[src/rtl/writeback_queue.sv]
// Write-side initiator for the register file: two producers (mem older than alu) feed an
// in-order FIFO drained onto one write port, with forwarding lookups. Optional WBQ_STATS_EN adds stall_cycles.
module writeback_queue #(
  parameter int DEPTH  = 4,
  parameter int DATA_W = 32,
  parameter int ADDR_W = 5
) (
  input  logic                       CLK,
  input  logic                       RST,
  input  logic                       mem_valid,
  output logic                       mem_ready,
  input  logic [ADDR_W-1:0]          mem_sel,
  input  logic [DATA_W-1:0]          mem_dat,
  input  logic                       alu_valid,
  output logic                       alu_ready,
  input  logic [ADDR_W-1:0]          alu_sel,
  input  logic [DATA_W-1:0]          alu_dat,
  input  logic                       drain_en,
  output logic                       WEN,
  output logic [ADDR_W-1:0]          wsel,
  output logic [DATA_W-1:0]          wdat,
  input  logic [ADDR_W-1:0]          rsel1,
  input  logic [ADDR_W-1:0]          rsel2,
  output logic                       fwd1_hit,
  output logic [DATA_W-1:0]          fwd1_dat,
  output logic                       fwd2_hit,
  output logic [DATA_W-1:0]          fwd2_dat,
  output logic [$clog2(DEPTH):0]     count,
  output logic                       full,
  output logic                       empty
`ifdef WBQ_STATS_EN
  ,
  output logic [31:0]                stall_cycles
`endif
);

  localparam int PW = $clog2(DEPTH);
  localparam int CW = PW + 1;

  logic [ADDR_W-1:0] sel_mem [DEPTH];
  logic [DATA_W-1:0] dat_mem [DEPTH];

  logic [PW-1:0] head_reg, tail_reg;
  logic [CW-1:0] count_reg;
  logic [CW-1:0] free;
  logic          mem_push, alu_push, pop;
  logic [PW-1:0] alu_slot;

  assign free      = CW'(DEPTH) - count_reg;
  assign mem_ready = (free >= CW'(1));
  assign alu_ready = (free >= CW'(2)) || ((free == CW'(1)) && !mem_valid);

  // Register 0 transfers complete the handshake but never occupy a slot.
  assign mem_push = mem_valid && mem_ready && (mem_sel != '0);
  assign alu_push = alu_valid && alu_ready && (alu_sel != '0);
  assign pop      = !empty && drain_en;
  assign alu_slot = mem_push ? tail_reg + PW'(1) : tail_reg;

  assign count = count_reg;
  assign empty = (count_reg == '0);
  assign full  = (count_reg == CW'(DEPTH));
  assign WEN   = pop;
  assign wsel  = sel_mem[head_reg];
  assign wdat  = dat_mem[head_reg];

  always_ff @(posedge CLK or posedge RST) begin
    if (RST) begin
      head_reg  <= '0;
      tail_reg  <= '0;
      count_reg <= '0;
    end else begin
      if (pop)
        head_reg <= head_reg + PW'(1);
      tail_reg  <= tail_reg + PW'(mem_push) + PW'(alu_push);
      count_reg <= count_reg + CW'(mem_push) + CW'(alu_push) - CW'(pop);
    end
  end

  // Payload storage needs no reset: occupancy is tracked solely by head/count.
  always_ff @(posedge CLK) begin
    if (mem_push) begin
      sel_mem[tail_reg] <= mem_sel;
      dat_mem[tail_reg] <= mem_dat;
    end
    if (alu_push) begin
      sel_mem[alu_slot] <= alu_sel;
      dat_mem[alu_slot] <= alu_dat;
    end
  end

  // Scan oldest to youngest so the last match (youngest) wins.
  function automatic logic [DATA_W:0] lookup(input logic [ADDR_W-1:0] rsel);
    logic [DATA_W:0] res;
    logic [PW-1:0]   idx;
    res = '0;
    for (int i = 0; i < DEPTH; i++) begin
      idx = head_reg + PW'(i);
      if ((CW'(i) < count_reg) && (rsel != '0) && (sel_mem[idx] == rsel))
        res = {1'b1, dat_mem[idx]};
    end
    return res;
  endfunction

  always_comb begin
    {fwd1_hit, fwd1_dat} = lookup(rsel1);
    {fwd2_hit, fwd2_dat} = lookup(rsel2);
  end

`ifdef WBQ_STATS_EN
  logic stall;
  assign stall = (mem_valid && !mem_ready) || (alu_valid && !alu_ready);

  always_ff @(posedge CLK or posedge RST) begin
    if (RST)
      stall_cycles <= '0;
    else if (stall && (stall_cycles != 32'hFFFF_FFFF))
      stall_cycles <= stall_cycles + 32'd1;
  end
`endif

  assert property (@(posedge CLK) disable iff (RST) count_reg <= CW'(DEPTH));

endmodule
[config.mk]
export PLATFORM = asap7
export DESIGN_NAME = writeback_queue
export DESIGN_NICKNAME = d
export VERILOG_FILES = /design/src/rtl/writeback_queue.sv
export SDC_FILE = /design/constraint.sdc
export NUM_CORES = 1
export LEC_CHECK = 0
export BUFFER_PORTS_ARGS = -buffer_cell BUFx2_ASAP7_75t_R
export CAP_MARGIN = 30
export CORE_MARGIN = 2
export CORE_UTILIZATION = 35
export CORNER = TC
export CTS_BUF_LIST = BUFx8_ASAP7_75t_R
export DETAILED_ROUTE_END_ITERATION = 8
export PLACE_DENSITY = 0.53
export SETUP_SLACK_MARGIN = 50.0
export SYNTH_ARGS = -nofsm -noshare
export SYNTH_HDL_FRONTEND = slang
export SYNTH_SLANG_ARGS = --single-unit
[constraint.sdc]
# times in ps, capacitances in fF
create_clock -name CLK -period 1080 [get_ports CLK]
set_input_delay 54 -clock CLK [delete_from_list [all_inputs] [get_ports CLK]]
set_output_delay 54 -clock CLK [all_outputs]
set_load 3 [all_outputs]
# Word-level counts from Yosys, hierarchy flattened
# Memory sizes are Yosys's and may differ from the RTL's.
# Cells that the tools add are included.
[totals]
reg_bits = 7
ramBits = 148
input_bits = 89
output_inout_bits = 111
memories = 2
[mem_list]
columns = ["name", "words", "width", "rd", "rd_clocked_by_memory_dff", "write_ports", "line", "text"]
rows = [
  ["dat_mem", 4, 32, 4, 0, 2, "41", "logic [DATA_W-1:0] dat_mem [DEPTH];"],
  ["sel_mem", 4, 5, 4, 0, 2, "40", "logic [ADDR_W-1:0] sel_mem [DEPTH];"],
]
[op_classes]
n_addsub = 10
magnitude_cmp = 6
n_eq_ne = 10
muxes = 13
n_reduce_logical = 30
[op_table]
columns = ["cell", "count"]
rows = [
  ["2-to-1 mux 33 bit", 8],
  ["equality test 5 bit", 8],
  ["logical AND 1 bit", 22],
  ["nonzero test 5 bit", 4],
  ["adder 3 x 1 -> 3 bit", 2],
  ["less-than comparator 1 x 3 -> 1 bit, first input constant", 2],
  ["less-than comparator 2 x 3 -> 1 bit, first input constant", 2],
  ["adder 2 x 1 -> 2 bit", 2],
  ["adder 2 x 1 -> 2 bit, second input constant", 2],
  ["adder 2 bit, second input constant", 2],
  ["2-to-1 mux 1 bit", 4],
  ["equality test 3 x 1 -> 1 bit, second input constant", 1],
  ["equality test 3 bit, second input constant", 1],
  [">= comparator 3 x 1 -> 1 bit, second input constant", 1],
  [">= comparator 3 x 2 -> 1 bit, second input constant", 1],
  ["logical NOT 3 bit", 1],
  ["subtractor 3 x 1 -> 3 bit", 1],
  ["subtractor 3 bit, first input constant", 1],
  ["logical NOT 1 bit", 2],
  ["2-to-1 mux 2 bit", 1],
  ["logical OR 1 bit", 1],
]

# Logic depth before layout (Yosys ltp)
# Gate-level depths: netlist of run 1.
[depth]
ltp_word = 8
mapped_depth = 13

# Worst setup path before layout of run 1
# No wires, ideal clock.
[synth_path]
kind = "reg2reg"
startpoint = "register count_reg[1], in the netlist count[1]"
endpoint = "memory dat_mem[3][27]"
setup_time_ps = 5.7
arrival_ps = 459.6
required_ps = 1074.3
setup_slack_ps = 614.7
stages_incl_launch_ff = 14
period_less_slack_ps = 465.3
path_cell_list = "DFFASRHQNx1 > NAND2x1 > OR2x2 > BUFx2 > AND2x2 > AND3x1 > BUFx2 > INVx1 > FAx1 > BUFx2 > NAND2x1 > BUFx2 > BUFx2 > OA21x2"
[synth_rtl]
columns = ["item", "line", "text"]
rows = [
  ["from (decl)", "44", "logic [CW-1:0] count_reg;"],
  ["from (signal assigned)", "75", "count_reg <= count_reg + CW'(mem_push) + CW'(alu_push) - CW'(pop);"],
  ["to (decl)", "41", ""],
]

# Worst setup path in the final report of run 1
[layout_path]
startpoint = "register head_reg[1]"
endpoint = "output port fwd1_dat[16]"
[layout_between]
elab_chain_cells = 7
word_cells_on_any_way = 17
cone_classes = "add/sub: 3; eq/ne: 4; mux: 4; reduce/logical: 4; memory: 2"
[layout_rtl]
columns = ["item", "line", "text"]
rows = [
  ["from (decl)", "43", "logic [PW-1:0] head_reg, tail_reg;"],
  ["from (signal assigned)", "73", "head_reg <= head_reg + PW'(1);"],
  ["adder 2 x 1 -> 2 bit or memory (4 x 5 bit) (tied branches)", "n/a", ""],
  ["memory (4 x 5 bit) or equality test 5 bit (tied branches)", "n/a", ""],
  ["equality test 5 bit or logical AND 1 bit (tied branches)", "98", "if ((CW'(i) < count_reg) && (rsel != '0) && (sel_mem[idx] == rsel))"],
  ["logical AND 1 bit or 2-to-1 mux 33 bit (tied branches)", "98", ""],
  ["2-to-1 mux 33 bit (2 in series)", "98", ""],
  ["2-to-1 mux 33 bit *", "98", ""],
  ["to (decl)", "25", "output logic [DATA_W-1:0] fwd1_dat,"],
]
# Mark *: on every way between the ends. The rest lies on a longest branch, timed or not.

==> run metrics, run 1 <==
Tightest Hold Check Type=in2reg; Synth Area per Inst=0.1120 sq um; drt wl/cell=3.288 microns; area of the die=823.6 sq um; share of layout cells above drive strength 1=0.4125; H-tree depth=4; Reg2Reg Setup Slack=392 ps; GP Congestion=0.5723; TritonCTS clock tree=done; Post-Route Setup TNS=0 ps; Die Width=28.70 microns; Detail Route Antenna Nets=0; Critical Path Sink Type=primary output; reg-to-reg endpoint=sel_mem[3][2]; clock tree buffer depth=2; max FFs per register=128; first-pass GRT wire length=10.13 mm; register area share after synthesis=0.2145; Worst-path clk slew=16 ps; startpoint types=register; Crit Path Class=reg2out; DR pass1 iterations=4; WP depth=9; Top Ports=200; Fin. Hold Viols=0; endpoints failing setup=0; Total GRT Usage=0.1003; max frequency=1153 MHz; cell breakdown of the critical path=INVx4 > OA211x2 > OR3x1 > OA211x2 > NAND3x2 > OA31x2 > OR3x1 > AOI22x1 > BUFx2; synthesized area=213.5 sq um; number of library cell types mapped by synthesis=40; Final Cycle Share=0.8027; Vias/cell=8.591; worst skew pair latency=69 ps; Area Overhead vs Synth=6.071%; row cnt=90; Critical R2R Launch=count[1]; RSZ-0062 raised after global routing=no; MaxCap Viol Count=0; reg2reg path depth=12; critical path launch point=head_reg[1]; worst-path fanout max=64; nets=2063; via count=18.58k; Iteration-0 DRC Markers=610; Post-Route WL=7.111 mm; max-slew violations=0; Rel. slew slack=0.01349; Setup WS post-layout=213.1 ps; status=complete, no violations; DP Wirelength=4.827 mm; Worst path top cell family by delay=compound AO/OA/AOI/OAI gates; DIE HEIGHT=28.70 microns; Worst path slowest cell=DFFASRHQNx1; #FFs+latches synth=155; Worst setup endpoint=fwd1_dat[16]; Final Critical Period=866.9 ps; I/O Buffers=199; initial core utilization=0.3568; pre-CTS setup slack=298.5 ps; Synth Instances=1907; Buf/Inv on CP=2; DRC Markers=0; cts bufs inserted=17; vias in the first global route=16.42k; worst-margin pin slew=315.7 ps; CP required=1026 ps; CP peak stage delay=127 ps; total grt overflow=0; Clock Tree Root=BUFx8; largest net degree at the start of global routing=183; worst endpoint data arrival time=813 ps; Antenna diodes=0; clk sinks=155; Worst Skew=5.571 ps; core area=598.4 sq um; synth warn=1
[routing by layer]
metal | global-route usage | wire, microns
M7 | 0 | 0
M4 | 0.03839 | 835
M2 | 0.2280 | 2745
M6 | 0 | 4
M5 | 0.03036 | 294
M3 | 0.1928 | 3231
[through the flow]
stage / cell area, sq um / utilization / cells / hold slack [ps]
floorplan: 213.8 / - / 1913 / 47.58
global placement: 221.5 / 0.3702 / 2130 / 65.70
detailed placement: 222.0 / 0.3710 / 2131 / 65.41
CTS: 226.5 / 0.3785 / 2163 / 5.053
global route: 226.5 / 0.3785 / 2163 / 5.009
finish: 226.5 / 0.3785 / 2163 / 11.29
[synthesized netlist by cell type]
master       number  share of area
BUFx3            18         0.0074
OR3x2             1        0.00048
AO221x1          78          0.053
AND4x1           33          0.016
BUFx2           163          0.056
OA31x2            1         0.0010
NAND2x1         173          0.071
DFFASRHQNx1       7          0.012
DFFHQNx1        148           0.20
OR4x1            31          0.015
AO32x1            1        0.00055
BUFx4f            2         0.0011
OA21x2          252           0.12
AND2x2          159          0.065
OA211x2          87          0.048
AO22x1            6         0.0037
OAI21x1          13         0.0071
AOI22x1          55          0.038
OA22x2            4         0.0027
OR3x1            39          0.016
NOR2x1           85          0.035
FAx1              3         0.0029
AOI21x1          89          0.049
AO211x2           2         0.0022
OR5x1             5         0.0027
AO21x1          159          0.065
XOR2x2           13         0.0098
INVx2             1        0.00027
NAND3x2           1         0.0014
BUFx6f            4         0.0027
OR2x2            12         0.0049
NAND2x2           2         0.0014
BUFx12f           1         0.0012
AOI211x1          6         0.0049
NAND3x1           1        0.00075
TIEHIx1           1        0.00020
AND3x1           54          0.022
XNOR2x2          28          0.021
INVx1           164          0.034
NOR3x1            5         0.0038
[timing repair]
| item | 4_1_cts | 5_1_grt |
|---|---|---|
| hold endpoints to repair | 7 | 0 |
| hold buffers | 1 | 0 |
| setup buffers | 0 | 0 |
| resized for setup | 0 | 0 |
[layout by cell type (no fill, tap or decap), drive strengths merged]
| cell | n |
|---|---|
| INV | 174 |
| OR5 | 5 |
| NOR2 | 85 |
| NAND2 | 175 |
| AO221 | 78 |
| AOI22 | 55 |
| OA31 | 1 |
| OA211 | 87 |
| AOI211 | 6 |
| AND2 | 159 |
| NAND3 | 2 |
| AND4 | 33 |
| BUF | 249 |
| NOR3 | 5 |
| OR3 | 40 |
| AO21 | 159 |
| FA | 3 |
| DFFASRHQN | 7 |
| DFFHQN | 148 |
| AO211 | 2 |
| OR4 | 31 |
| AND3 | 54 |
| AOI21 | 89 |
| OA22 | 4 |
| XOR2 | 13 |
| AO22 | 6 |
| AO32 | 1 |
| TIEHI | 7 |
| XNOR2 | 28 |
| OAI21 | 13 |
| OA21 | 252 |
| OR2 | 12 |
[layout make-up]
| type | count | area, sq um |
|---|---|---|
| fill | 3068 | 371.9 |
| multi-input combinational | 1398 | 145.9 |
| sequential | 155 | 45.81 |
| timing repair buffer | 227 | 17.47 |
| inverter | 165 | 7.305 |
| tap | 180 | 5.249 |
| clock buffer | 22 | 3.849 |
| clock inverter | 9 | 0.5978 |
| tie | 7 | 0.3062 |
[worst min-delay path by stage]
stage	startpoint	to	cells past startpoint
after CTS	mem_dat[30]	dat_mem[0][30]	2
after global placement	dat_mem[1][3]	dat_mem[1][3]	2
after global routing	mem_dat[30]	dat_mem[0][30]	2
after floorplan	RST	count[0]	1
after detailed placement	dat_mem[1][3]	dat_mem[1][3]	2
final	mem_dat[30]	dat_mem[0][30]	2
[worst reg2reg max path, delay by kind of cell, from the launching register on]
kind | cells | stage delay, ps
compound gates | 1 | 24
fa+ha+maj | 1 | 30
buf+inv | 4 | 242
flops | 1 | 89
simple gates | 6 | 289
[cell families after synthesis]
kind of cell / share of synthesized area
AOI/OAI and AO/OA: 0.3947
and+or+nand+nor: 0.2549
buffers and inverters: 0.1019
DFF: 0.2145
xor gates and xnor gates: 0.03080
adders and majority gates: 0.002868
other: 0.0002048
Power of run 1 is not shown: default switching activity piles up to over one toggle a cycle in this logic, so the estimate is an artifact.
==> run 2, diff against run 1 <==
Settings changed: PLACE_DENSITY 0.53 to 0.55.
Clock period 1080 ps to 760 ps, I/O delays scaled along.
==> run metrics, run 2 (synthesis results as in run 1) <==
status=finished with violations; violated checks=slew limit; filler instances=3149 (+2.6%); Worst path slowest cell=NAND3x1; Iteration-0 DRC Markers=505 (-17%); nets=2186 (+6.0%); first-pass GRT wire length=10.26 mm (+1.3%); share of layout cells above drive strength 1=0.4471 (+0.03457); RSZ-0062 raised after global routing=no; Critical Path Sink Type=primary output; Worst Min Path Start=mem_dat[29]; Leak=201.0 nW; worst endpoint data arrival time=621 ps (-192 ps); CP peak stage delay=131 ps (+4 ps); Power Density=14100 nW/um^2; max FFs per register=128 (unchanged); worst vdd ir=4.027 mV; reg2reg path depth=9 (-3); Area Overhead vs Synth=10.63%; pre-CTS setup slack=83.59 ps (-214.9 ps); clk sinks=155 (unchanged); initial core utilization=0.3568 (unchanged); Total GRT Usage=0.1008 (+0.0005072); cell breakdown of the critical path=INVx4 > OA211x2 > OR3x1 > OA211x2 > NAND3x1 > AO21x1 > OR3x1 > AOI22x1 > BUFx2; DR pass1 iterations=4 (unchanged); worst-margin pin slew=410.5 ps (+94.78 ps); Worst Hold Depth=3 (+1); Top Ports=200 (unchanged); Antenna diodes=0 (unchanged); largest net degree at the start of global routing=183 (unchanged); Final Cycle Share=0.8673; commonest cells after routing, fill and taps aside=BUFx2 (312), OA21x2 (252), NAND2x1 (173), INVx1 (166); Detail Route Antenna Nets=0 (unchanged); Worst-path clk slew=17 ps (about the same); Post-Route Setup TNS=0 ps (unchanged); Post-Route WL=7.150 mm (+0.55%); vias in the first global route=16.96k (+3.2%); Critical R2R Launch=count[1]; CP required=722 ps (-304 ps); Tightest Hold Check Type=in2reg; DP Wirelength=4.802 mm (-0.52%); reg-to-reg endpoint=sel_mem[0][2]; total grt overflow=0 (unchanged); MaxCap Viol Count=0 (unchanged); Worst Skew=4.729 ps (-0.8420 ps); Design Area, Final=236.2 sq um (+4.3%); max-slew violations=69 (+69); core area=598.4 sq um (unchanged); commonest non-fill, non-tap cell in the layout=BUFx2; Placed Instance Area=222.0 sq um (unchanged); max frequency=1517 MHz; DIE HEIGHT=28.70 microns (unchanged); worst skew pair latency=70 ps (about the same); cts repair resizes=0 (unchanged); Crit Path Class=reg2out; Setup WS post-layout=100.8 ps (-112.2 ps); Fin. Hold Viols=0 (unchanged); I/O Buffers=199 (unchanged); Final Critical Period=659.2 ps; Vias/cell=8.265 (-3.8%); area of the die=823.6 sq um (unchanged); row cnt=90 (unchanged); placed cells=2133 (+0.094%); final non-filler cell total=2287 (+5.7%); cts bufs inserted=17 (unchanged); TritonCTS clock tree=done; DRC Markers=0 (unchanged); via count=18.90k (+1.7%); H-tree depth=4 (unchanged); startpoint types=register; GP Congestion=0.5973 (+4.4%); Clock Tree Root=BUFx8; Worst Hold End=dat_mem[0][29]; worst-path fanout max=36 (-44%); Die Width=28.70 microns (unchanged); endpoints failing setup=0 (unchanged); Reg2Reg Setup Slack=133 ps (-259 ps); Rel. slew slack=-0.2827 (-0.2962); clock tree buffer depth=2 (unchanged); drt wl/cell=3.126 microns (-4.9%)
## run 2: changes by cell type in the layout (fill, tap and decap cells not counted), moves of 2 or more
cell	before	now
BUFx2	200	312
BUFx3	24	29
BUFx6f	1	3
BUFx8	22	18
INVx3	3	5
INVx4	1	3
INVx5	0	3
INVx6	2	0
## run 2: power by group
group / internal, W / switching, W
Combinational: 0.00118 / 0.00136
Sequential: 0.000483 / 0.000125
Clock: 0.0000868 / 0.0000980
## run 2: final cells by class
class                           count  area, sq um  area share
Clock inverter                     14        1.006    0.004259
Tap cell                          180        5.249     0.02222
Multi-Input combinational cell   1399        146.1      0.6184
Clock buffer                       18        3.149     0.01333
Inverter                          165        7.305     0.03092
Tie cell                            7       0.3062    0.001296
Timing Repair Buffer              349        27.32      0.1157
Sequential cell                   155        45.81      0.1939
## run 2: worst max-delay path, delay by kind of cell, from the launching register on
| family | cells | cell delay [ps] |
|---|---|---|
| AO/OA/AOI/OAI | 4 | 204 |
| AND/OR/NAND/NOR | 3 | 181 |
| flip-flops | 1 | 73 |
| buffers and inverters | 2 | 73 |
## run 2: per-stage QoR
| stage | utilization | hold WS [ps] | total power, W |
|---|---|---|---|
| floorplan | - | 31.58 | 0.002695 |
| global placement | 0.3710 | 59.46 | 0.003051 |
| detailed placement | 0.3710 | 59.05 | 0.003064 |
| CTS | 0.3921 | 6.518 | 0.003303 |
| global route | 0.3948 | 7.338 | 0.003456 |
| finish | 0.3948 | 12.50 | 0.003332 |
## run 2: layer usage
metal,vias up,global-route usage,wire [microns]
M1,7056,-,-
M2,10398,0.2225,2626
M3,1262,0.2097,3531
M4,187,0.03287,784
M5,0,0.02258,208
M6,0,0,0
M7,-,0,0
## run 2: worst max path at each step
stage	end	from
after floorplan	dat_mem[3][27]	count[1]
after global placement	fwd1_dat[30]	head_reg[1]
after detailed placement	fwd1_dat[12]	head_reg[1]
after CTS	fwd1_dat[27]	head_reg[1]
after global routing	fwd2_dat[25]	head_reg[1]
final	fwd1_dat[27]	head_reg[1]
## run 2: timing repair
action                                  4_1_cts  5_1_grt
pin swaps                                     1        0
endpoints found under the setup margin       30        2
cloned                                        1        0
setup buffers                                 1        4
hold endpoints to repair                     81        0
hold buffers                                113        0
No activity file was read; power rests on OpenSTA's default activity.
==> run 3, diff against run 2 <==
Settings changed: CORE_UTILIZATION 35 to 55, PLACE_DENSITY 0.55 to 0.8.
==> run metrics, run 3 (synthesis results as in run 1) <==
M4 routed WL=976 microns (+24%); commonest cells after routing, fill and taps aside=BUFx2 (281), OA21x2 (252), NAND2x1 (173), INVx1 (165); Top Layer Used=M6; Final Cycle Share=0.8980 (+0.03066); Final Critical Period=682.5 ps (+23.30 ps); total grt overflow=0 (unchanged); DR WL M3=2.923 mm (-17%); row cnt=72 (-20%); DIE HEIGHT=23.70 microns (-17%); Clock Tree Root=BUFx8; filler instances=2004 (-36%); DR pass1 iterations=4 (unchanged); Critical Path Sink Type=primary output; GP Congestion=0.6094 (+2.0%); worst endpoint data arrival time=644 ps (+23 ps); core area=381.1 sq um (-36%); final hold slack=3.437 ps (-9.058 ps); Antenna diodes=0 (unchanged); vias in the first global route=16.76k (-1.2%); endpoints failing setup=0 (unchanged); I/O Buffers=199 (unchanged); first-pass GRT wire length=9.257 mm (-9.8%); drt wl/cell=2.795 microns (-11%); worst-margin pin slew=274.2 ps (-136.2 ps); Crit Path Class=reg2out; Fin. Hold Viols=0 (unchanged); H-tree depth=4 (unchanged); Tightest Hold Check Type=in2reg; area of the die=561.8 sq um (-32%); max FFs per register=128 (unchanged); placed cells=2099 (-1.6%); Worst Skew=5.930 ps (+1.201 ps); cts bufs inserted=17 (unchanged); max frequency=1465 MHz (-3.4%); final core utilization=0.6110 (+0.2162); DP Wirelength=4.304 mm (-10%); Rel. slew slack=0.1430 (+0.4257); max-slew violations=0 (-100%); DRC Markers=0 (unchanged); Worst-path clk slew=18 ps (about the same); TritonCTS clock tree=done; via count=19.07k (+0.87%); clk sinks=155 (unchanged); share of layout cells above drive strength 1=0.4396 (-0.007505); Detail Route Antenna Nets=0 (unchanged); Post-Route Setup TNS=0 ps (unchanged); worst skew pair latency=66 ps (-3 ps); CP required=722 ps (about the same); Post-Route WL=6.207 mm (-13%); status=complete, no violations; Iteration-0 DRC Markers=520 (+3.0%); Total GRT Usage=0.1274 (+0.02660); WL M2=2.075 mm (-21%); clock tree buffer depth=2 (unchanged); nets=2156 (-1.4%); largest net degree at the start of global routing=99 (-46%); Die Width=23.70 microns (-17%); MaxCap Viol Count=0 (unchanged); Top Ports=200 (unchanged); commonest non-fill, non-tap cell in the layout=BUFx2; initial core utilization=0.5603 (+0.2035); RSZ-0062 raised after global routing=no; worst-path fanout max=81 (+130%); Area Overhead vs Synth=9.034%; Vias/cell=8.585 (+3.9%); startpoint types=register; final non-filler cell total=2221 (-2.9%)
==> run 3: layer usage <==
metal | GRT usage | vias to the layer above
M3 | 0.2563 | 1739
M1 | - | 6996
M5 | 0.03056 | 6
M6 | 0 | 0
M2 | 0.2859 | 10120
M4 | 0.04567 | 207
M7 | 0 | -
==> run 3: final timing paths <==
| check | start | end | slack [ps] | cells past startpoint |
|---|---|---|---|---|
| worst max-delay path | head_reg[1] | fwd2_dat[22] | 78 | 9 |
| worst min-delay path | alu_dat[2] | dat_mem[0][2] | 3 | 2 |
| worst max register to register | count[1] | dat_mem[0][19] | 196 | 10 |
| worst min register to register | dat_mem[1][3] | dat_mem[1][3] | 66 | 2 |
| max in group asynchronous | RST | head_reg[0] | 720 | 4 |
| min in group asynchronous | RST | count[1] | 17 | 4 |
==> run 3: area by class of cell <==
| class | count | area [sq um] | area share |
|---|---|---|---|
| tie cells | 7 | 0.3062 | 0.001315 |
| clock buffers | 17 | 2.974 | 0.01278 |
| inverters | 165 | 7.290 | 0.03131 |
| repair buffers | 319 | 24.54 | 0.1054 |
| clock inverters | 15 | 1.633 | 0.007014 |
| flip-flops and latches | 155 | 45.81 | 0.1968 |
| well taps | 144 | 4.199 | 0.01804 |
| multi-input cells | 1399 | 146.1 | 0.6274 |
==> run 3: metrics by stage <==
| step | area, sq um | worst slack, ps |
|---|---|---|
| finish | 232.8 | 77.52 |
| global route | 232.8 | 59.67 |
| detailed placement | 221.0 | 97.39 |
| floorplan | 213.8 | 294.7 |
| global placement | 220.8 | 106.7 |
| CTS | 231.0 | 53.47 |
==> run 3: worst max-delay path, cell delays in order (launching register included) <==
cell and delay, ps:
DFFASRHQNx1 90, BUFx4 79, OA211x2 78, AOI21x1 24, XNOR2x2 42, OR4x1 44, NOR2x1 67, BUFx3 68
AOI22x1 30, BUFx2 33
==> run 3: timing repair <==
| action | 4_1_cts | 5_1_grt |
|---|---|---|
| setup endpoints to repair | 30 | 18 |
| hold buffers | 71 | 11 |
| gates cloned | 1 | 0 |
| setup buffers | 1 | 5 |
| resized for setup | 0 | 2 |
| endpoints found under the hold margin | 68 | 14 |
| pin swaps | 1 | 0 |
Power of run 3 is left out for the same reason.
